This run uses the IHP SG13G2 PDK with a modified .lib file. The gates' delay, capacitance and power values were changed, so the results differ from those of the original IHP SG13G2. The other PDK files (.lef, .gds, wire RC) are unchanged.

[src/rtl/rr_arbiter_8x3.sv]
// Round-robin arbiter for 8 requesters. The grant goes out as a binary index
// with a valid flag, and is held until done, a request drop, or a timeout.
module rr_arbiter_8x3 #(
    parameter int TIMEOUT_CYCLES = 15,
    parameter int CNT_W          = 4
) (
    input  logic       clk,
    input  logic       rst_n,
    input  logic       en,
    input  logic [7:0] req,
    input  logic       done,
    output logic       gnt_valid,
    output logic [2:0] gnt_idx,
    output logic       timeout,
    output logic       busy
);

    typedef enum logic {IDLE, GRANT} state_t;

    localparam bit             TMO_EN   = (TIMEOUT_CYCLES != 0);
    localparam logic [CNT_W-1:0] TMO_LAST = CNT_W'(TIMEOUT_CYCLES - 1);
    localparam logic [CNT_W-1:0] CNT_MAX  = '1;

    state_t           state;
    state_t           state_nx;
    logic [2:0]       ptr;
    logic [CNT_W-1:0] cnt;
    logic [2:0]       winner;
    logic             grant_now;
    logic             release_now;
    logic             rel_done;
    logic             rel_drop;
    logic             rel_tmo;

    // Scan from ptr+8 down to ptr+1 so the nearest request after ptr wins last;
    // ptr itself (offset 8) has the lowest priority.
    always_comb begin
        winner = ptr;
        for (int i = 8; i >= 1; i--) begin
            if (req[ptr + 3'(i)]) winner = ptr + 3'(i);
        end
    end

    always_comb begin
        state_nx    = state;
        rel_done    = done;
        rel_drop    = !req[gnt_idx];
        rel_tmo     = TMO_EN && (cnt == TMO_LAST);
        grant_now   = (state == IDLE) && en && (req != 8'h00);
        release_now = (state == GRANT) && (rel_done || rel_drop || rel_tmo);
        case (state)
            IDLE:    if (grant_now)   state_nx = GRANT;
            GRANT:   if (release_now) state_nx = IDLE;
            default: state_nx = IDLE;
        endcase
    end

    always_ff @(posedge clk or negedge rst_n) begin
        if (!rst_n) begin
            state   <= IDLE;
            ptr     <= 3'd7;
            cnt     <= '0;
            gnt_idx <= 3'd0;
            timeout <= 1'b0;
        end else begin
            state   <= state_nx;
            // Pulse only when the timeout alone ended the grant.
            timeout <= release_now && !rel_done && !rel_drop;
            if (grant_now) begin
                gnt_idx <= winner;
                ptr     <= winner;
                cnt     <= '0;
            end else if (state == GRANT && cnt != CNT_MAX) begin
                cnt <= cnt + 1'b1;
            end
        end
    end

    assign gnt_valid = (state == GRANT);
    assign busy      = (state == GRANT);

endmodule
[config.mk]
export PLATFORM = ihp-sg13g2
export DESIGN_NAME = rr_arbiter_8x3
export DESIGN_NICKNAME = d
export VERILOG_FILES = /design/src/rtl/rr_arbiter_8x3.sv
export SDC_FILE = /design/constraint.sdc
export NUM_CORES = 1
export LEC_CHECK = 0
export BUFFER_PORTS_ARGS = -buffer_cell sg13g2_buf_2
export CELL_PAD_IN_SITES_DETAIL_PLACEMENT = 0
export CELL_PAD_IN_SITES_GLOBAL_PLACEMENT = 1
export CORE_UTILIZATION = 45
export CTS_CLUSTER_SIZE = 8
export DETAILED_ROUTE_END_ITERATION = 6
export GPL_ROUTABILITY_DRIVEN = 0
export LIB_FILES = /design/modified/sg13g2_stdcell_typ_1p20V_25C.lib
export PLACE_DENSITY = 0.89
export SETUP_SLACK_MARGIN = 0.1
export SLEW_MARGIN = 15
export SYNTH_ARGS = -nofsm -noshare
export SYNTH_HDL_FRONTEND = slang
export SYNTH_SLANG_ARGS = --single-unit
[constraint.sdc]
create_clock -name clk -period 1.9 [get_ports clk]
set_clock_uncertainty 0.05 [all_clocks]
set_input_delay 0.38 -clock clk [delete_from_list [all_inputs] [get_ports clk]]
set_output_delay 0.38 -clock clk [all_outputs]
set_load 0.02 [all_outputs]
[ihp-sg13g2_excerpts/config.mk]
# Excerpt of ihp-sg13g2/config.mk
# A value set with ?= is a default, which the design's own settings replace.
export DONT_USE_CELLS += \
sg13g2_lgcp_1 \
sg13g2_sighold \
sg13g2_slgcp_1 \
sg13g2_dfrbp_2
export IO_PLACER_V ?= Metal2
export IO_PLACER_H ?= Metal3
export CORE_MARGIN ?= 17.5
export PLACE_DENSITY ?= 0.65
export MIN_ROUTING_LAYER    ?= Metal2
export MAX_ROUTING_LAYER    ?= Metal5
[ihp-sg13g2_excerpts/tech.lef]
# Excerpt of ihp-sg13g2/lef/sg13g2_tech.lef
LAYER Metal2
  TYPE ROUTING ;
  DIRECTION VERTICAL ;
  PITCH 0.48 ;
  WIDTH 0.20 ;
END Metal2
LAYER Metal3
  TYPE ROUTING ;
  DIRECTION HORIZONTAL ;
  PITCH 0.42 ;
  WIDTH 0.20 ;
END Metal3
LAYER Metal4
  TYPE ROUTING ;
  DIRECTION VERTICAL ;
  PITCH 0.48 ;
  WIDTH 0.20 ;
END Metal4
LAYER Metal5
  TYPE ROUTING ;
  DIRECTION HORIZONTAL ;
  PITCH 0.42 ;
  WIDTH 0.20 ;
END Metal5
# Excerpt of ihp-sg13g2/lef/sg13g2_stdcell.lef
SITE CoreSite
  CLASS CORE ;
  SIZE 0.48 BY 3.78 ;
END CoreSite
[ihp-sg13g2_excerpts/setRC.tcl]
# Excerpt of ihp-sg13g2/setRC.tcl
# kohm/um and pF/um, for estimates until the routed wires are extracted.
set_layer_rc -layer Metal2 -resistance 2.53519E-03 -capacitance 1.69121E-04
set_layer_rc -layer Metal3 -resistance 1.54329E-03 -capacitance 1.82832E-04
set_layer_rc -layer Metal4 -resistance 6.31424E-04 -capacitance 1.66454E-04
set_layer_rc -layer Metal5 -resistance 6.84051E-04 -capacitance 8.57431E-05
set_wire_rc -signal -resistance 2.07259E-03 -capacitance 1.73072E-04
set_wire_rc -clock -resistance 2.48603E-03 -capacitance 1.44812E-04
[ihp-sg13g2_excerpts/modified/cells.lib]
/* Modified .lib (not the original IHP SG13G2 values) */
/* An excerpt, not the whole library; the values are the modified ones that the flow read. Cells:
   for some kinds of gate, the type with the most total area after synthesis of the first run. It
   also covers part of the worst setup path after synthesis of the first run. Some of that path's
   arcs have their delay table, with only the index points near the path's slews and loads. Further
   tables are examples, with their first few index points only. Everything else is left out. */
/* /design/modified/sg13g2_stdcell_typ_1p20V_25C.lib (modified) */
library (sg13g2_stdcell_typ_1p20V_25C) {
  delay_model : table_lookup;
  capacitive_load_unit (1,pf);
  leakage_power_unit : "1pW";
  time_unit : "1ns";
  voltage_unit : "1V";
  nom_voltage : 1.2;
  power_lut_template (POWER_7x7ds1) {
    variable_1 : input_transition_time;
    variable_2 : total_output_net_capacitance;
  }
  lu_table_template (TIMING_DELAY_7x7ds1) {
    variable_1 : input_net_transition;
    variable_2 : total_output_net_capacitance;
  }
  power_lut_template (passive_POWER_7x1ds1) {
    variable_1 : input_transition_time;
  }
  cell (sg13g2_a21oi_2) {
    area : 14.5152;
    pin (Y) {
      direction : "output";
      function : "!((A1*A2)+B1)";
      timing () {
        related_pin : "A1";
        timing_sense : negative_unate;
        timing_type : combinational;
        cell_fall (TIMING_DELAY_7x7ds1) {
          index_1 ("0.0186, 0.0966, 0.174");
          index_2 ("0.001, 0.0468");
          values ( \
            "0.0295975, 0.109576", \
            "0.0522536, 0.144041", \
            "0.0661455, 0.174241" \
          );
        }
      }
    }
    pin (A1) {
      direction : "input";
      capacitance : 0.00558052;
    }
    pin (A2) {
      direction : "input";
      capacitance : 0.00583707;
    }
    pin (B1) {
      direction : "input";
      capacitance : 0.00541451;
    }
  }
  cell (sg13g2_a221oi_1) {
    area : 14.5152;
    cell_leakage_power : 151.542;
    pin (Y) {
      direction : "output";
      function : "!((A1*A2)+(B1*B2)+C1)";
    }
    pin (A1) {
      direction : "input";
      capacitance : 0.00284789;
    }
    pin (A2) {
      direction : "input";
      capacitance : 0.00288237;
    }
    pin (B1) {
      direction : "input";
      capacitance : 0.00280755;
    }
    pin (B2) {
      direction : "input";
      capacitance : 0.00289977;
    }
    pin (C1) {
      direction : "input";
      capacitance : 0.00274166;
    }
  }
  cell (sg13g2_and2_1) {
    area : 9.072;
    cell_leakage_power : 121.097;
    pin (X) {
      direction : "output";
      function : "(A*B)";
      timing () {
        related_pin : "A";
        timing_sense : positive_unate;
        timing_type : combinational;
        cell_rise (TIMING_DELAY_7x7ds1) {
          index_1 ("0.0186, 0.0966");
          index_2 ("0.001, 0.0234");
          values ( \
            "0.0709383, 0.144538", \
            "0.105381, 0.180022" \
          );
        }
      }
    }
    pin (A) {
      direction : "input";
      capacitance : 0.00221203;
    }
    pin (B) {
      direction : "input";
      capacitance : 0.00220642;
    }
  }
  cell (sg13g2_buf_8) {
    area : 23.5872;
    cell_leakage_power : 464.102;
    pin (X) {
      direction : "output";
      function : "A";
      timing () {
        related_pin : "A";
        timing_sense : positive_unate;
        timing_type : combinational;
        cell_fall (TIMING_DELAY_7x7ds1) {
          index_1 ("0.0186, 0.0966");
          index_2 ("0.001, 0.1872");
          values ( \
            "0.0750186, 0.153015", \
            "0.119236, 0.198672" \
          );
        }
      }
      internal_power () {
        related_pin : "A";
        rise_power (POWER_7x7ds1) {
          index_1 ("0.0186, 0.0966, 0.174");
          index_2 ("0.001, 0.1872");
          values ( \
            "0.0620021, 0.0690932", \
            "0.0607807, 0.0656875", \
            "0.0615439, 0.0646605" \
          );
        }
      }
    }
    pin (A) {
      direction : "input";
      capacitance : 0.00693828;
    }
  }
  cell (sg13g2_dfrbpq_1) {
    area : 48.9888;
    cell_leakage_power : 668.776;
    pin (Q) {
      direction : "output";
      function : "IQ";
      timing () {
        related_pin : "CLK";
        timing_sense : non_unate;
        timing_type : rising_edge;
        cell_rise (TIMING_DELAY_7x7ds1) {
          index_1 ("0.0186, 0.0966, 0.174");
          index_2 ("0.001, 0.0234");
          values ( \
            "0.223526, 0.316825", \
            "0.277253, 0.371374", \
            "0.313959, 0.407907" \
          );
        }
      }
    }
    pin (CLK) {
      direction : "input";
      capacitance : 0.00252041;
      internal_power () {
        rise_power (passive_POWER_7x1ds1) {
          index_1 ("0.0186, 0.0966, 0.174");
          values ( \
            "0.0186691, 0.0180162, 0.0180609" \
          );
        }
      }
    }
    pin (D) {
      direction : "input";
      capacitance : 0.00129185;
    }
    pin (RESET_B) {
      direction : "input";
      capacitance : 0.00462886;
    }
    ff (IQ,IQN) {
      clear : "RESET_B'";
      clocked_on : "CLK";
      next_state : "D";
    }
  }
  cell (sg13g2_inv_1) {
    area : 5.4432;
    cell_leakage_power : 46.6224;
    pin (Y) {
      direction : "output";
      function : "!(A)";
      timing () {
        related_pin : "A";
        timing_sense : negative_unate;
        timing_type : combinational;
        cell_rise (TIMING_DELAY_7x7ds1) {
          index_1 ("0.0186, 0.0966");
          index_2 ("0.001, 0.0234");
          values ( \
            "0.0195365, 0.0806521", \
            "0.0378417, 0.12101" \
          );
        }
      }
    }
    pin (A) {
      direction : "input";
      capacitance : 0.00209324;
    }
  }
  cell (sg13g2_mux2_2) {
    area : 19.9584;
    pin (X) {
      direction : "output";
      function : "(!S*A0)+(S*A1)";
      timing () {
        related_pin : "A0";
        timing_sense : positive_unate;
        timing_type : combinational;
        cell_fall (TIMING_DELAY_7x7ds1) {
          index_1 ("0.0186, 0.0966");
          index_2 ("0.001, 0.0468");
          values ( \
            "0.145507, 0.254965", \
            "0.186735, 0.296478" \
          );
        }
      }
    }
    pin (A0) {
      direction : "input";
      capacitance : 0.00188501;
    }
    pin (A1) {
      direction : "input";
      capacitance : 0.00195518;
    }
    pin (S) {
      direction : "input";
      capacitance : 0.00342868;
    }
  }
  cell (sg13g2_mux4_1) {
    area : 38.1024;
    cell_leakage_power : 581.219;
    pin (X) {
      direction : "output";
      function : "(A0*(!S0*!S1))+(A1*(S0*!S1))+(A2*(!S0*S1))+(A3*(S0*S1))";
      internal_power () {
        related_pin : "S1";
        rise_power (POWER_7x7ds1) {
          index_1 ("0.0186, 0.0966");
          index_2 ("0.001, 0.0234, 0.039");
          values ( \
            "0.0107085, 0.0111394, 0.0112052", \
            "0.011131, 0.0116529, 0.0116871" \
          );
        }
      }
    }
    pin (A0) {
      direction : "input";
      capacitance : 0.00189203;
    }
    pin (A1) {
      direction : "input";
      capacitance : 0.00187662;
    }
    pin (A2) {
      direction : "input";
      capacitance : 0.00189111;
    }
    pin (A3) {
      direction : "input";
      capacitance : 0.00193311;
    }
    pin (S0) {
      direction : "input";
      capacitance : 0.00560917;
    }
    pin (S1) {
      direction : "input";
      capacitance : 0.00341227;
    }
  }
  cell (sg13g2_nand2_1) {
    area : 7.2576;
    cell_leakage_power : 110.494;
    pin (Y) {
      direction : "output";
      function : "!(A*B)";
    }
    pin (A) {
      direction : "input";
      capacitance : 0.00219331;
    }
    pin (B) {
      direction : "input";
      capacitance : 0.00226337;
    }
  }
  cell (sg13g2_nand3_1) {
    area : 9.072;
    pin (Y) {
      direction : "output";
      function : "!(A*B*C)";
      timing () {
        related_pin : "C";
        timing_sense : negative_unate;
        timing_type : combinational;
        cell_rise (TIMING_DELAY_7x7ds1) {
          index_1 ("0.0186, 0.0966, 0.174");
          index_2 ("0.001, 0.0234, 0.039");
          values ( \
            "0.0326421, 0.0997299, 0.145019", \
            "0.0642237, 0.145176, 0.191407", \
            "0.0824509, 0.182206, 0.232966" \
          );
        }
      }
    }
    pin (A) {
      direction : "input";
      capacitance : 0.00218863;
    }
    pin (B) {
      direction : "input";
      capacitance : 0.00228721;
    }
    pin (C) {
      direction : "input";
      capacitance : 0.00226417;
    }
  }
  cell (sg13g2_nor2_1) {
    area : 7.2576;
    cell_leakage_power : 101.996;
    pin (Y) {
      direction : "output";
      function : "!(A+B)";
      timing () {
        related_pin : "A";
        timing_sense : negative_unate;
        timing_type : combinational;
        cell_rise (TIMING_DELAY_7x7ds1) {
          index_1 ("0.0186, 0.0966");
          index_2 ("0.001, 0.0234, 0.039");
          values ( \
            "0.0381726, 0.157354, 0.239053", \
            "0.0597056, 0.185676, 0.26765" \
          );
        }
      }
    }
    pin (A) {
      direction : "input";
      capacitance : 0.00264539;
    }
    pin (B) {
      direction : "input";
      capacitance : 0.00253958;
    }
  }
  cell (sg13g2_o21ai_1) {
    area : 9.072;
    cell_leakage_power : 157.034;
    pin (Y) {
      direction : "output";
      function : "!((A1+A2)*B1)";
      timing () {
        related_pin : "A1";
        timing_sense : negative_unate;
        timing_type : combinational;
        cell_rise (TIMING_DELAY_7x7ds1) {
          index_1 ("0.0186, 0.0966");
          index_2 ("0.001, 0.0234");
          values ( \
            "0.0768677, 0.257171", \
            "0.109651, 0.294437" \
          );
        }
      }
    }
    pin (A1) {
      direction : "input";
      capacitance : 0.00276467;
    }
    pin (A2) {
      direction : "input";
      capacitance : 0.00273929;
    }
    pin (B1) {
      direction : "input";
      capacitance : 0.0026319;
    }
  }
  cell (sg13g2_or2_1) {
    area : 9.072;
    cell_leakage_power : 143.619;
    pin (X) {
      direction : "output";
      function : "(A+B)";
    }
    pin (A) {
      direction : "input";
      capacitance : 0.00182687;
    }
    pin (B) {
      direction : "input";
      capacitance : 0.00169987;
    }
  }
  cell (sg13g2_or4_1) {
    area : 14.5152;
    pin (X) {
      direction : "output";
      function : "(A+B+C+D)";
      timing () {
        related_pin : "C";
        timing_sense : positive_unate;
        timing_type : combinational;
        cell_fall (TIMING_DELAY_7x7ds1) {
          index_1 ("0.0186, 0.0966, 0.174");
          index_2 ("0.001, 0.0234");
          values ( \
            "0.166238, 0.252877", \
            "0.191865, 0.279143", \
            "0.213231, 0.301363" \
          );
        }
      }
    }
    pin (A) {
      direction : "input";
      capacitance : 0.00191501;
    }
    pin (B) {
      direction : "input";
      capacitance : 0.00184789;
    }
    pin (C) {
      direction : "input";
      capacitance : 0.00182365;
    }
    pin (D) {
      direction : "input";
      capacitance : 0.00176289;
    }
  }
  cell (sg13g2_xnor2_1) {
    area : 14.5152;
    cell_leakage_power : 124.651;
    pin (Y) {
      direction : "output";
      function : "!(A^B)";
      timing () {
        related_pin : "A";
        timing_sense : non_unate;
        timing_type : combinational;
        cell_rise (TIMING_DELAY_7x7ds1) {
          index_1 ("0.0186, 0.0966");
          index_2 ("0.001, 0.0234, 0.039");
          values ( \
            "0.0489565, 0.167773, 0.248712", \
            "0.073744, 0.196725, 0.277991" \
          );
        }
      }
    }
    pin (A) {
      direction : "input";
      capacitance : 0.00416012;
    }
    pin (B) {
      direction : "input";
      capacitance : 0.00376535;
    }
  }
}
# results with the modified .lib
# After elaboration in Yosys (flattened, before gate mapping)
# Cells that the tools add are included.
[op_classes]
n_reduce_logical = 12
n_addsub = 8
n_eq_ne = 2
order_cmp = 8
muxes = 28
bitwise_logic = 1
[op_table]
columns = ["operator", "n"]
rows = [
  ["$lt 3x4->1 const B", 8],
  ["$bmux 1 s3", 8],
  ["$mux 3", 7],
  ["$add 3x3->3 const B", 4],
  ["$mux 1", 10],
  ["$mux 4", 2],
  ["$reduce_bool 8->1", 1],
  ["$add 3x2->3 const B", 2],
  ["$logic_and 1x1->1", 6],
  ["$add 4x1->4 const B", 1],
  ["$eq 4x4->1 const B", 1],
  ["$ne 4x4->1 const B", 1],
  ["$add 3x1->3 const B", 1],
  ["$logic_not 1->1", 2],
  ["$logic_or 1x1->1", 2],
  ["$pmux 1 s2", 1],
  ["$reduce_bool 2->1", 1],
  ["$not 1->1", 1],
]
[word_totals]
out_inout_bits = 6
ff_bits = 12
inputBits = 12

# Logic depth before layout (Yosys ltp)
# Gate-level depths: netlist of the first run.
[logic_depth]
ltp_word = 10
depth_mapped = 9

# Worst setup path after synthesis of the first run
# Ideal clock, no wire load.
[synth_timing]
path_type = "input to register"
start = "input req[5]"
end = "register gnt_idx[1]"
required_ps = 1680
path_buffers = 1
slack_ps = 321
t_arrival_ps = 1359
path_stages = 7
cell_sequence = "buf_8 > mux4_1 > mux2_2 > mux2_1 > a21oi_2 > or4_1 > nand3_1"
[synth_between]
elab_chain_len = 9
elab_cells_between_ends = 23
[synth_lines]
columns = ["element", "line", "rtl"]
rows = [
  ["from (decl)", "10", "input logic [7:0] req,"],
  ["$bmux 1 s3", "40", "if (req[ptr + 3'(i)]) winner = ptr + 3'(i);"],
  ["$mux 1 (not written as such)", "40", ""],
  ["$mux 3 (7 in a row)", "40", ""],
  ["to (signal assigned)", "70", "gnt_idx <= winner;"],
  ["to (decl)", "13", "output logic [2:0] gnt_idx,"],
]
# Several ways; a longest one is shown, not always the timed one. The select of a mux whose other input is x is not followed.
# A chain may end at the register's enable or synchronous reset.

# Final worst setup path of the first run
[layout_timing]
start = "register ptr[1]"
end = "register ptr[2]"
[layout_between]
elab_chain_len = 10
elab_cells_between_ends = 28
[layout_lines]
columns = ["element", "line", "rtl"]
rows = [
  ["from (decl)", "26", "logic [2:0] ptr;"],
  ["from (signal assigned)", "71", "ptr <= winner;"],
  ["$add 3x3->3", "40", ""],
  ["$bmux 1 s3", "40", ""],
  ["$mux 1 (not written as such)", "40", ""],
  ["$mux 3 (6 in a row)", "40", ""],
  ["$mux 3 (*)", "40", ""],
]
# Mark *: on every way between the ends. The rest lies on a longest branch, timed or not. The select of a mux whose other input is x is not followed.

# The excerpt's cells in the synthesized netlist of the first run
[synth_cells_by_type]
columns = ["cell", "n", "total_area_um2"]
rows = [
  ["dfrbpq_1", 12, 587.9],
  ["mux4_1", 10, 381.0],
  ["buf_8", 7, 165.1],
  ["nor2_1", 20, 145.2],
  ["o21ai_1", 12, 108.9],
  ["a221oi_1", 6, 87.1],
  ["xnor2_1", 5, 72.6],
  ["mux2_2", 3, 59.9],
  ["nand2_1", 8, 58.1],
  ["nand3_1", 6, 54.4],
  ["and2_1", 5, 45.4],
  ["inv_1", 8, 43.5],
  ["or2_1", 3, 27.2],
  ["a21oi_2", 1, 14.5],
  ["or4_1", 1, 14.5],
  ["other types (17)", 56, 607.6],
  ["total", 163, 2472.8],
]

# Slew, load and delay along the worst setup path after synthesis of the first run
# Ideal clock, no wire load.
[synth_launch]
path_type = "input to register"
port_arrival_ns = 0.3800
[synth_path_arcs]
columns = ["cell", "pins", "edge_in_out", "input_transition_ns", "fanout", "output_load_pF", "arc_delay_ns"]
rows = [
  ["buf_8", "A to X", "fall to fall", 0.0000, 10, 0.0223, 0.0734],
  ["mux4_1", "A3 to X", "fall to fall", 0.0278, 5, 0.0118, 0.2659],
  ["mux2_2", "A0 to X", "fall to fall", 0.0818, 2, 0.0059, 0.1906],
  ["mux2_1", "S to X", "fall to rise", 0.0517, 1, 0.0055, 0.1782],
  ["a21oi_2", "A1 to Y", "rise to fall", 0.0517, 3, 0.0071, 0.0506],
  ["or4_1", "C to X", "fall to fall", 0.0410, 1, 0.0022, 0.1781],
  ["nand3_1", "C to Y", "fall to rise", 0.0395, 1, 0.0013, 0.0420],
]
[synth_capture]
t_arrival_ns = 1.3587
required_ns = 1.6797
slack_ns = 0.3210

# results with the modified .lib
==> results of run 1 <==
## path summary, 6_finish.rpt
path,start,end,slack [ns],cells after the start
setup / recovery,ptr[1],ptr[2],0.20,9
hold / removal,done,timeout,0.34,3
setup reg to reg,ptr[1],ptr[2],0.20,9
hold reg to reg,cnt[3],cnt[3],0.35,2
max in group asynchronous,rst_n,ptr[2],1.07,2
min in group asynchronous,rst_n,cnt[3],0.43,1
## placed cells by master (no fill, tap or decap), types with 5 or more instances in the layout
master and n:
nand3_1 6, dfrbpq_1 10, inv_1 8, o21ai_1 12, nand2_1 8, a22oi_1 5
and2_1 5, nor2_1 20, a221oi_1 6, mux2_1 5, xnor2_1 5, nor2b_1 8
buf_1 20, mux4_1 10, buf_2 19, nor3_1 6, a21oi_1 8
## stage by stage
| stage | hold slack (ns) | utilization [%] |
|---|---|---|
| 2_1_floorplan | 0.305 | - |
| 3_5_place_dp | 0.332 | 47.2 |
| 6_report | 0.340 | 49.1 |
| 4_1_cts | 0.335 | 48.1 |
| 5_1_grt | 0.342 | 49.1 |
| 3_3_place_gp | 0.324 | 47.2 |
## cells in the mapped netlist
| master | n |
|---|---|
| inv_2 | 1 |
| and4_1 | 1 |
| nand3_1 | 6 |
| nand2_1 | 8 |
| or3_1 | 1 |
| o21ai_1 | 12 |
| nor3_1 | 6 |
| mux2_1 | 5 |
| nor4_1 | 1 |
| nor2b_1 | 8 |
| a21oi_1 | 8 |
| a21o_1 | 2 |
| nor2_1 | 20 |
| mux2_2 | 3 |
| nand4_1 | 1 |
| a21oi_2 | 1 |
| buf_8 | 7 |
| buf_2 | 2 |
| and2_1 | 5 |
| xnor2_1 | 5 |
| inv_1 | 8 |
| or2_1 | 3 |
| dfrbpq_1 | 12 |
| a22oi_1 | 5 |
| nand2b_1 | 3 |
| or4_1 | 1 |
| buf_1 | 4 |
| nor2_2 | 1 |
| buf_4 | 4 |
| a221oi_1 | 6 |
| nand3b_1 | 3 |
| mux4_1 | 10 |
## kinds of logic (layout without fill, tap and decap cells)
| logic type | Yosys count | count (layout) | synth area share (%) |
|---|---|---|---|
| buffers and inverters | 26 | 52 | 13.0 |
| XOR/XNOR | 5 | 5 | 2.93 |
| AO/OA/AOI/OAI | 34 | 34 | 14.7 |
| multiplexers | 18 | 18 | 21.5 |
| AND/OR/NAND/NOR | 68 | 68 | 24.1 |
| flip-flops | 12 | 12 | 23.8 |
## worst max-delay path, delay by kind of cell (launching register included)
kind	cells	cell delay, ns
compound gates	4	0.47
simple gates	2	0.19
flops	1	0.35
buf+inv	3	0.47
## layout make-up
| class | instances | area, µm² | share of cell area [%] |
|---|---|---|---|
| inverter | 9 | 50.8 | 1.96 |
| clock buffer | 3 | 43.5 | 1.68 |
| timing repair buffer | 40 | 341 | 13.2 |
| sequential | 12 | 591 | 22.8 |
| multi-input combinational | 125 | 1560 | 60.4 |
## repair_timing
item / 4_1_cts / 5_1_grt
setup buffers: 0 / 5
setup endpoints to repair: 6 / 6
resized for setup: 2 / 4
pin swaps: 0 / 1
## state kept, by name, summed over array words and instances (netlist names)
name     count
ptr          3
busy         1
cnt          4
gnt_idx      3
timeout      1
## power by group through the flow
stage          sequential (µW)  combinational [µW]  clock (µW)
3_3_place_gp               899                1310           0
6_report                   905                1450         142
3_5_place_dp               909                1350           0
2_1_floorplan              885                1240           0
5_1_grt                    918                1550         152
4_1_cts                    905                1350         144
## per-layer routing
layer   vias up  share of wire (%)  wire (µm)
Metal4        0                5.2        249
Metal1      660                  -          -
Metal2      577                 56       2700
Metal5        -                  0          0
Metal3       46                 39       1850
==> reports/results.ini, run 1 <==
[drt]
wl_per_cell_um = 25.4
drt_wl_total_um = 4800
vias = 1283
drt_pass1_iterations = 4
postRouteAntennaNets = 0
drtIter0Drc = 92
via_per_inst = 6.79
route.detailed.drc = 0

[setup_path]
crit_top_cell = o21ai_1
cp_data_required_time_ns = 1.89
crit_type = reg -> reg
cp_max_fo = 7
cp_data_arrival_time_ns = 1.68
critPathMaxStageDelay_ns = 0.35
path_cells = buf_2 > buf_1 > inv_2 > a221oi_1 > nand2b_1 > o21ai_1 > o21ai_1 > a21o_1 > and2_1
cp_slowest_cell = dfrbpq_2
end_kind = flop
start_kind = flop

[yosys]
synth_area_leaders = dfrbpq_1, mux4_1, buf_8
seq_area_frac_synth_pct = 23.8
syn_inst = 163
syn-num-nets = 175
synth_cell_type_count = 32
yosysWarningCount = 1
netlist.top_cell.by_area = dfrbpq_1
avgSynthCellArea_um2 = 15.2
synth_top_area_share_pct = 23.8
ys_ff_latch = 12
netlist_area_mm2 = 0.00247

[sta]
rsz0062_at_grt = yes
period_needed_ns = 1.70
fanout_violations = 0
fin_crit_sh_pct = 89.3
slew_violations = 0
setup-violations-final = 0
tightest_slew_ns = 0.262
hold_viol_final = 0
clock.fmax_ghz = 0.590
fin_setup_tns_ns = 0
setup_ws_ns = 0.204
max-slew-margin-rel_pct = 89.6

[min_path]
hp-class = in -> reg

[global_route]
top_usage_layer = Metal2
grt_overflow = 0
grt_max_degree = 9
grt_pass1_wl_um = 7840
grt_pass1_vias = 1238
grt_use_metal3_pct = 7.52
track_usage_pct = 5.60
use_metal2_pct = 15.7
grtUsagemetal4_pct = 0.402
antenna_found_initial = 0

[layout]
nets = 203
syn2layout_area_growth_pct = 4.77
design_area_mm2 = 0.00259
finalNonFillerCells = 189
fill_cells = 318
num_antenna_cells = 0
drive_gt1_share_pct = 16.4

[placed_design]
io_buffers = 17
dpl.cell_count = 181
place_ws_ns = 0.0102
placed_cell_area_mm2 = 0.00249
hpwl_um = 3910

[cts]
postCtsHoldBufs = 0
h-tree-depth = 1
clk_latency_ns = 0.20
clk_pin_slew_ns = 0.05
cts_tree = built
cts_made_buffers = 3
cts_sinks = 12
cts-root-buf = buf_4
cts_max_path_buffers = 2

[floorplan]
num_rows = 19
fp.dieH_um = 109
tap_cells = 0
fp.dieW_um = 109
ios = 18
core_region_area_mm2 = 0.00527
dieArea_mm2 = 0.0119
start_util_pct = 46.9

[power_and_ir_drop]
p_int_uw = 1840
power_density_mw_per_mm2 = 962
combPwrFrac_pct = 58.0
power_uw = 2490
seq_power_share_pct = 36.3
netSwitchingFraction_pct = 26.1
power_switching_uw = 651
p_leak_uw = 0.167
ir_worst_vdd_uv = 8360
pwr-share-clk_pct = 5.7

[run_status]
run_status = finished, final reports clean

[run]
drv_cap = 0

Note: power is estimated with default switching activity, not from simulation.
==> inputs of run 2 (changes only) <==
--- a/config.mk
+++ b/config.mk
@@ -5,15 +5,16 @@
 export SDC_FILE = /design/constraint.sdc
 export NUM_CORES = 1
 export LEC_CHECK = 0
+export ABC_AREA = 1
 export BUFFER_PORTS_ARGS = -buffer_cell sg13g2_buf_2
 export CELL_PAD_IN_SITES_DETAIL_PLACEMENT = 0
 export CELL_PAD_IN_SITES_GLOBAL_PLACEMENT = 1
-export CORE_UTILIZATION = 45
+export CORE_UTILIZATION = 44
 export CTS_CLUSTER_SIZE = 8
 export DETAILED_ROUTE_END_ITERATION = 6
 export GPL_ROUTABILITY_DRIVEN = 0
 export LIB_FILES = /design/modified/sg13g2_stdcell_typ_1p20V_25C.lib
-export PLACE_DENSITY = 0.89
+export PLACE_DENSITY = 0.92
 export SETUP_SLACK_MARGIN = 0.1
 export SLEW_MARGIN = 15
 export SYNTH_ARGS = -nofsm -noshare
# results with the modified .lib
==> reports/results.ini, run 2 <==
[run_status]
run_status = finished, final reports clean  ; unchanged

[layout]
top_register = cnt  ; unchanged
final_common_cell = nor2_1
top_regs = cnt: 4 flops, gnt_idx: 3 flops, ptr: 3 flops  ; unchanged
final_cell_mix = nor2_1, nand2_1, inv_1, a21oi_1, buf_2  ; was nor2_1, buf_1, buf_2, o21ai_1
nets = 227  ; was 203
syn2layout_area_growth_pct = 5.11  ; was 4.77%
drive_gt1_share_pct = 26.3  ; was 16.4%
finalNonFillerCells = 213  ; was 189
largest_register_ffs = 4  ; unchanged
num_antenna_cells = 0  ; unchanged
final_util_pct = 48.7  ; was 49.1%

[floorplan]
fp.dieW_um = 106  ; was 109 µm
core_region_area_mm2 = 0.00483  ; was 0.00527 mm²
start_util_pct = 46.3  ; was 46.9%
tap_cells = 0  ; unchanged
num_rows = 18  ; was 19
ios = 18  ; unchanged
fp.dieH_um = 106  ; was 109 µm
dieArea_mm2 = 0.0113  ; was 0.0119 mm²

[yosys]
syn_inst = 193  ; was 163
synth_comb_area_leader = simple AND/OR/NAND/NOR gates  ; unchanged
ys_ff_latch = 12  ; unchanged
syn-num-nets = 205  ; was 175
synthMuxAreaShare_pct = 0  ; was 21.5%
synth-simple-area-share_pct = 47.6  ; was 24.1%
synthXorXnorAreaFrac_pct = 2.59  ; was 2.93%
seq_area_frac_synth_pct = 26.3  ; was 23.8%
synth-compound-area-share_pct = 11.2  ; was 14.7%
netlist_area_mm2 = 0.00224  ; was 0.00247 mm²
synth_cell_type_count = 26  ; was 32
synth_area_leaders = dfrbpq_1, nor2_1, nand2_1  ; was dfrbpq_1, mux4_1, buf_8
netlist.top_cell.by_area = dfrbpq_1  ; unchanged
yosysWarningCount = 1  ; unchanged
yosys-top-cells-count = nor2_1, nand2_1, inv_1  ; was nor2_1, dfrbpq_1, o21ai_1
avgSynthCellArea_um2 = 11.6  ; was 15.2 µm²
synth-main-ff-cell = dfrbpq_1  ; unchanged
synth_top_area_share_pct = 26.3  ; was 23.8%
yosysMostFrequentCell = nor2_1  ; unchanged

[sta]
setup_ws_ns = 0.302  ; was 0.204 ns
fin_crit_sh_pct = 84.1  ; was 89.3%
fin_setup_tns_ns = 0  ; unchanged
slew_violations = 0  ; unchanged
rsz0062_at_grt = no  ; was yes
max-slew-margin-rel_pct = 85.6  ; was 89.6%
fanout_violations = 0  ; unchanged
clock.fmax_ghz = 0.626  ; was 0.590 GHz
period_needed_ns = 1.60  ; was 1.70 ns
tightest_slew_ns = 0.360  ; was 0.262 ns
setup-violations-final = 0  ; unchanged
hold_viol_final = 0  ; unchanged

[setup_path]
cp_max_fo = 8  ; was 7
reg2regPathDepth = 12  ; was 9
crit_type = reg -> reg  ; unchanged
end_kind = flop  ; unchanged
r2r_start = ptr[0]  ; was ptr[1]
start_kind = flop  ; unchanged
cp_data_arrival_time_ns = 1.59  ; was 1.68 ns
critPathMaxStageDelay_ns = 0.34  ; was 0.35 ns
crit_top_cell = nand2_1  ; was o21ai_1
reg2reg_slack_ns = 0.30  ; was 0.20 ns
cp_slowest_cell = dfrbpq_2  ; unchanged
cp_data_required_time_ns = 1.89  ; about the same
path_cells = buf_2 > xnor2_1 > nor2_2 > nor2_2 > nand2_1 > nand2_1 > a21oi_1 > nand2_1 > a21oi_2 > o21ai_1 > nand2_1 > nand2_1  ; was buf_2 > buf_1 > inv_2 > a221oi_1 > nand2b_1 > o21ai_1 > o21ai_1 > a21o_1 > and2_1
rr_endpoint = ptr[1]  ; was ptr[2]
path_buf_inv = 1  ; was 3
critPathTopFamily = simple AND/OR/NAND/NOR gates  ; was buffers and inverters

[global_route]
top_usage_layer = Metal2  ; unchanged
grt_pass1_wl_um = 6580  ; was 7840 µm
antenna_found_initial = 0  ; unchanged
grtUsagemetal4_pct = 0.174  ; was 0.402%
grt_pass1_vias = 1194  ; was 1238
grt_max_degree = 9  ; unchanged
use_metal2_pct = 12.6  ; was 15.7%
grt_use_metal3_pct = 7.85  ; was 7.52%
track_usage_pct = 5.02  ; was 5.60%
grt_overflow = 0  ; unchanged

[drt]
postRouteAntennaNets = 0  ; unchanged
vias = 1208  ; was 1283
drt_wl_total_um = 3920  ; was 4800 µm
route.detailed.drc = 0  ; unchanged
wl_per_cell_um = 18.4  ; was 25.4 µm
via_per_inst = 5.67  ; was 6.79
drt_pass1_iterations = 4  ; unchanged
drtIter0Drc = 66  ; was 92

[cts]
cts_tree = built  ; unchanged
clk_latency_ns = 0.20  ; about the same
h-tree-depth = 1  ; unchanged
cts-root-buf = buf_4  ; unchanged
cts_max_path_buffers = 2  ; unchanged
postCtsHoldBufs = 0  ; unchanged
clk_pin_slew_ns = 0.05  ; about the same
postCtsSetupRepairBufs = 0  ; unchanged
cts-resized-gates = 0  ; was 2
cts_sinks = 12  ; unchanged
cts_made_buffers = 3  ; unchanged

[min_path]
hold_depth = 4  ; was 3
hp-class = in -> reg  ; unchanged
holdPathEnd = timeout  ; unchanged
hold_start = done  ; unchanged

[placed_design]
dpl.cell_count = 210  ; was 181
hpwl_um = 3330  ; was 3910 µm
place_ws_ns = 0.232  ; was 0.0102 ns
io_buffers = 17  ; unchanged

[run]
drv_cap = 0  ; unchanged

==> run 2: changes by cell type after synthesis, sizes merged, moves of 4 or more <==
cell	change
nand2	+28
nor2b	+4
inv	+15
o21ai	-6
a221oi	-6
nor2	+28
mux2	-8
mux4	-10
and2	-4
buf	-11
a22oi	-5
a21oi	+12
==> run 2: worst reg2reg max path: cells and delay by family, from the launching register on <==
kind                      cells  stage delay (ns)
DFF                           1             0.34
AOI/OAI and AO/OA             3             0.23
and+or+nand+nor               7             0.42
buffers and inverters         1             0.18
xor gates and xnor gates      1             0.20
==> run 2: through the flow <==
stage          area, µm²  hold WS [ns]
6_report            2350         0.333
5_1_grt             2350         0.340
4_1_cts             2350         0.331
3_5_place_dp        2310         0.338
3_3_place_gp        2310         0.318
2_1_floorplan       2240         0.303
==> run 2: cells by family after synthesis <==
family | count (synthesis)
buffers and inverters | 30
AND/OR/NAND/NOR | 120
XOR/XNOR | 4
flip-flops | 12
AO/OA/AOI/OAI | 27
==> run 2: worst max-delay path by stage <==
stage / from / end / cells past startpoint
2_1_floorplan: ptr[0] / ptr[1] / 17
3_3_place_gp: ptr[0] / ptr[1] / 12
3_5_place_dp: ptr[0] / ptr[2] / 15
4_1_cts: ptr[0] / ptr[1] / 12
5_1_grt: ptr[0] / ptr[2] / 15
6_report: ptr[0] / ptr[1] / 12
==> run 2: final cells by class <==
cell class / count / area (µm²)
flip-flops and latches: 12 / 590
multi-input cells: 151 / 1370
inverters: 24 / 147
fillers: 305 / 2480
clock buffers: 3 / 43.5
repair buffers: 23 / 200
==> run 2: metal layers <==
metal | routed length [µm] | share of wire, %
Metal4 | 139 | 3.5
Metal3 | 1680 | 43
Metal2 | 2110 | 54
Metal5 | 0 | 0
Power of run 2 is not shown: default switching activity piles up to over one toggle a cycle in this logic, so the estimate is an artifact.
==> inputs of run 3 (changes only) <==
--- a/config.mk
+++ b/config.mk
@@ -5,11 +5,11 @@
 export SDC_FILE = /design/constraint.sdc
 export NUM_CORES = 1
 export LEC_CHECK = 0
-export ABC_AREA = 1
+export ABC_AREA = 0
 export BUFFER_PORTS_ARGS = -buffer_cell sg13g2_buf_2
 export CELL_PAD_IN_SITES_DETAIL_PLACEMENT = 0
 export CELL_PAD_IN_SITES_GLOBAL_PLACEMENT = 1
-export CORE_UTILIZATION = 44
+export CORE_UTILIZATION = 47
 export CTS_CLUSTER_SIZE = 8
 export DETAILED_ROUTE_END_ITERATION = 6
 export GPL_ROUTABILITY_DRIVEN = 0
==> constraint.sdc (replaced) <==
create_clock -name clk -period 1.61 [get_ports clk]
set_clock_uncertainty 0.05 [all_clocks]
set_input_delay 0.322 -clock clk [delete_from_list [all_inputs] [get_ports clk]]
set_output_delay 0.322 -clock clk [all_outputs]
set_load 0.02 [all_outputs]
# results with the modified .lib
==> reports/results.ini, run 3 (synthesis gave the netlist of run 1 again) <==
[sta]
clock.fmax_ghz = 0.572  ; was 0.626 GHz
period_needed_ns = 1.75  ; was 1.60 ns
max-slew-margin-rel_pct = 90.6  ; was 85.6%
fanout_violations = 0  ; unchanged
hold_slack_ns = 0.282  ; was 0.333 ns
slew_violations = 0  ; unchanged
fin_crit_sh_pct = 109  ; was 84.1%
rsz0062_at_grt = yes  ; was no
hold_viol_final = 0  ; unchanged
tightest_slew_ns = 0.236  ; was 0.360 ns
setup_ws_ns = -0.138  ; was 0.302 ns
setup-violations-final = 6  ; was 0

[cts]
cts-root-buf = buf_4  ; unchanged
h-tree-depth = 1  ; unchanged
clk_latency_ns = 0.20  ; about the same
postCtsHoldBufs = 0  ; unchanged
cts_sinks = 12  ; unchanged
clk_pin_slew_ns = 0.05  ; about the same
cts_made_buffers = 3  ; unchanged
cts_tree = built  ; unchanged
cts_max_path_buffers = 2  ; unchanged

[setup_path]
cp_max_fo = 7  ; was 8
cp_data_required_time_ns = 1.59  ; was 1.89 ns
critPathTopFamily = multiplexers  ; was simple AND/OR/NAND/NOR gates
cp_num_cells = 8  ; was 12
setup.worst_path.start = ptr[1]  ; was ptr[0]
end_kind = flop  ; unchanged
critPathMaxStageDelay_ns = 0.39  ; was 0.34 ns
crit_type = reg -> reg  ; unchanged
start_kind = flop  ; unchanged
path_buf_inv = 2  ; was 1
r2r_start = ptr[1]  ; was ptr[0]
path_cells = mux4_1 > buf_2 > inv_1 > mux2_1 > nand4_1 > o21ai_1 > or4_1 > nand3_1  ; was buf_2 > xnor2_1 > nor2_2 > nor2_2 > nand2_1 > nand2_1 > a21oi_1 > nand2_1 > a21oi_2 > o21ai_1 > nand2_1 > nand2_1
reg2regPathDepth = 8  ; was 12
cp_slowest_cell = dfrbpq_2  ; unchanged
cp_data_arrival_time_ns = 1.73  ; was 1.59 ns

[run_status]
run_status = finished, violations left  ; was finished, final reports clean
violations = setup timing

[drt]
route.detailed.drc = 0  ; unchanged
drt_wl_total_um = 5440  ; was 3920 µm
drtIter0Drc = 121  ; was 66
vias = 1417  ; was 1208
drt_pass1_iterations = 4  ; unchanged
postRouteAntennaNets = 0  ; unchanged
via_per_inst = 6.85  ; was 5.67
wl_per_cell_um = 26.3  ; was 18.4 µm

[floorplan]
fp.dieH_um = 108  ; was 106 µm
core_region_area_mm2 = 0.00490  ; was 0.00483 mm²
fp.dieW_um = 108  ; was 106 µm
start_util_pct = 50.5  ; was 46.3%
ios = 18  ; unchanged
num_rows = 18  ; unchanged
dieArea_mm2 = 0.0116  ; was 0.0113 mm²
tap_cells = 0  ; unchanged

[run]
drv_cap = 0  ; unchanged

[layout]
drive_gt1_share_pct = 20.3  ; was 26.3%
nets = 220  ; was 227
top_regs = cnt: 4 flops, gnt_idx: 3 flops, ptr: 3 flops  ; unchanged
top_register = cnt  ; unchanged
num_antenna_cells = 0  ; unchanged
syn2layout_area_growth_pct = 12.8  ; was 5.11%
largest_register_ffs = 4  ; unchanged
final_common_cell = buf_1  ; was nor2_1
final_cell_mix = buf_1, buf_2, nor2_1, o21ai_1, mux4_1  ; was nor2_1, nand2_1, inv_1, a21oi_1, buf_2

[min_path]
hp-class = in -> reg  ; unchanged
hold_start = done  ; unchanged
hold_depth = 3  ; was 4

[placed_design]
io_buffers = 17  ; unchanged
hpwl_um = 4200  ; was 3330 µm

[global_route]
antenna_found_initial = 0  ; unchanged
grt_overflow = 0  ; unchanged
grt_pass1_vias = 1345  ; was 1194
grt_pass1_wl_um = 8520  ; was 6580 µm
track_usage_pct = 6.52  ; was 5.02%
grt_max_degree = 9  ; unchanged

[power_and_ir_drop]
power_uw = 3260
power_density_mw_per_mm2 = 1170
ir_worst_vdd_uv = 7650
p_leak_uw = 0.136

==> run 3: cell types whose count changed in the layout (fill, tap and decap cells not counted), moves of 10 or more <==
cell	change
nor2_1	-13
mux4_1	+10
buf_1	+24
nand2_1	-22
inv_1	-13
nor2_2	-15
a21oi_1	-12
==> run 3: per-stage QoR <==
step | cell area (µm²) | util, % | TNS, ns | cells | setup WS, ns
CTS | 2700 | 55.0 | -0.0530 | 198 | -0.0207
global placement | 2570 | 52.5 | -0.0270 | 191 | -0.0270
finish | 2790 | 57.0 | -0.640 | 207 | -0.138
floorplan | 2470 | - | 0 | 163 | 0.0893
global route | 2790 | 57.0 | -1.17 | 207 | -0.250
detailed placement | 2570 | 52.5 | -0.110 | 191 | -0.0563
==> run 3: timing repair <==
item / in CTS / in global routing
endpoints found under the setup margin: 6 / 7
gates cloned: 0 / 0
resized for setup: 8 / 6
pin swaps: 2 / 3
setup buffers: 3 / 9
hold endpoints to repair: 0 / 0
==> run 3: path summary, 6_finish.rpt <==
path,slack (ns),to
setup / recovery,-0.14,gnt_idx[1]
hold / removal,0.28,timeout
setup reg to reg,-0.14,gnt_idx[1]
hold reg to reg,0.37,cnt[3]
max in group asynchronous,0.82,cnt[0]
min in group asynchronous,0.35,ptr[0]
==> run 3: layout make-up <==
type,instances,area (µm²)
fill,280,2110
clock buffer,4,50.8
sequential,12,593
multi-input combinational,125,1570
timing repair buffer,57,524
inverter,9,50.8
==> run 3: tightest hold or removal path: stages <==
cell and delay [ns]:
buf_2 0.06, nand3b_1 0.08, nor2b_1 0.03
==> run 3: per-layer routing <==
metal,vias up,GRT usage (%),wire length (µm)
Metal5,-,0,0
Metal4,0,0.213,395
Metal3,83,9.18,2230
Metal2,645,17.8,2810
Metal1,689,-,-
==> run 3: power breakdown <==
part / internal [µW] / switching, µW
Combinational: 1310 / 674
Sequential: 970 / 119
Clock: 126 / 54.7
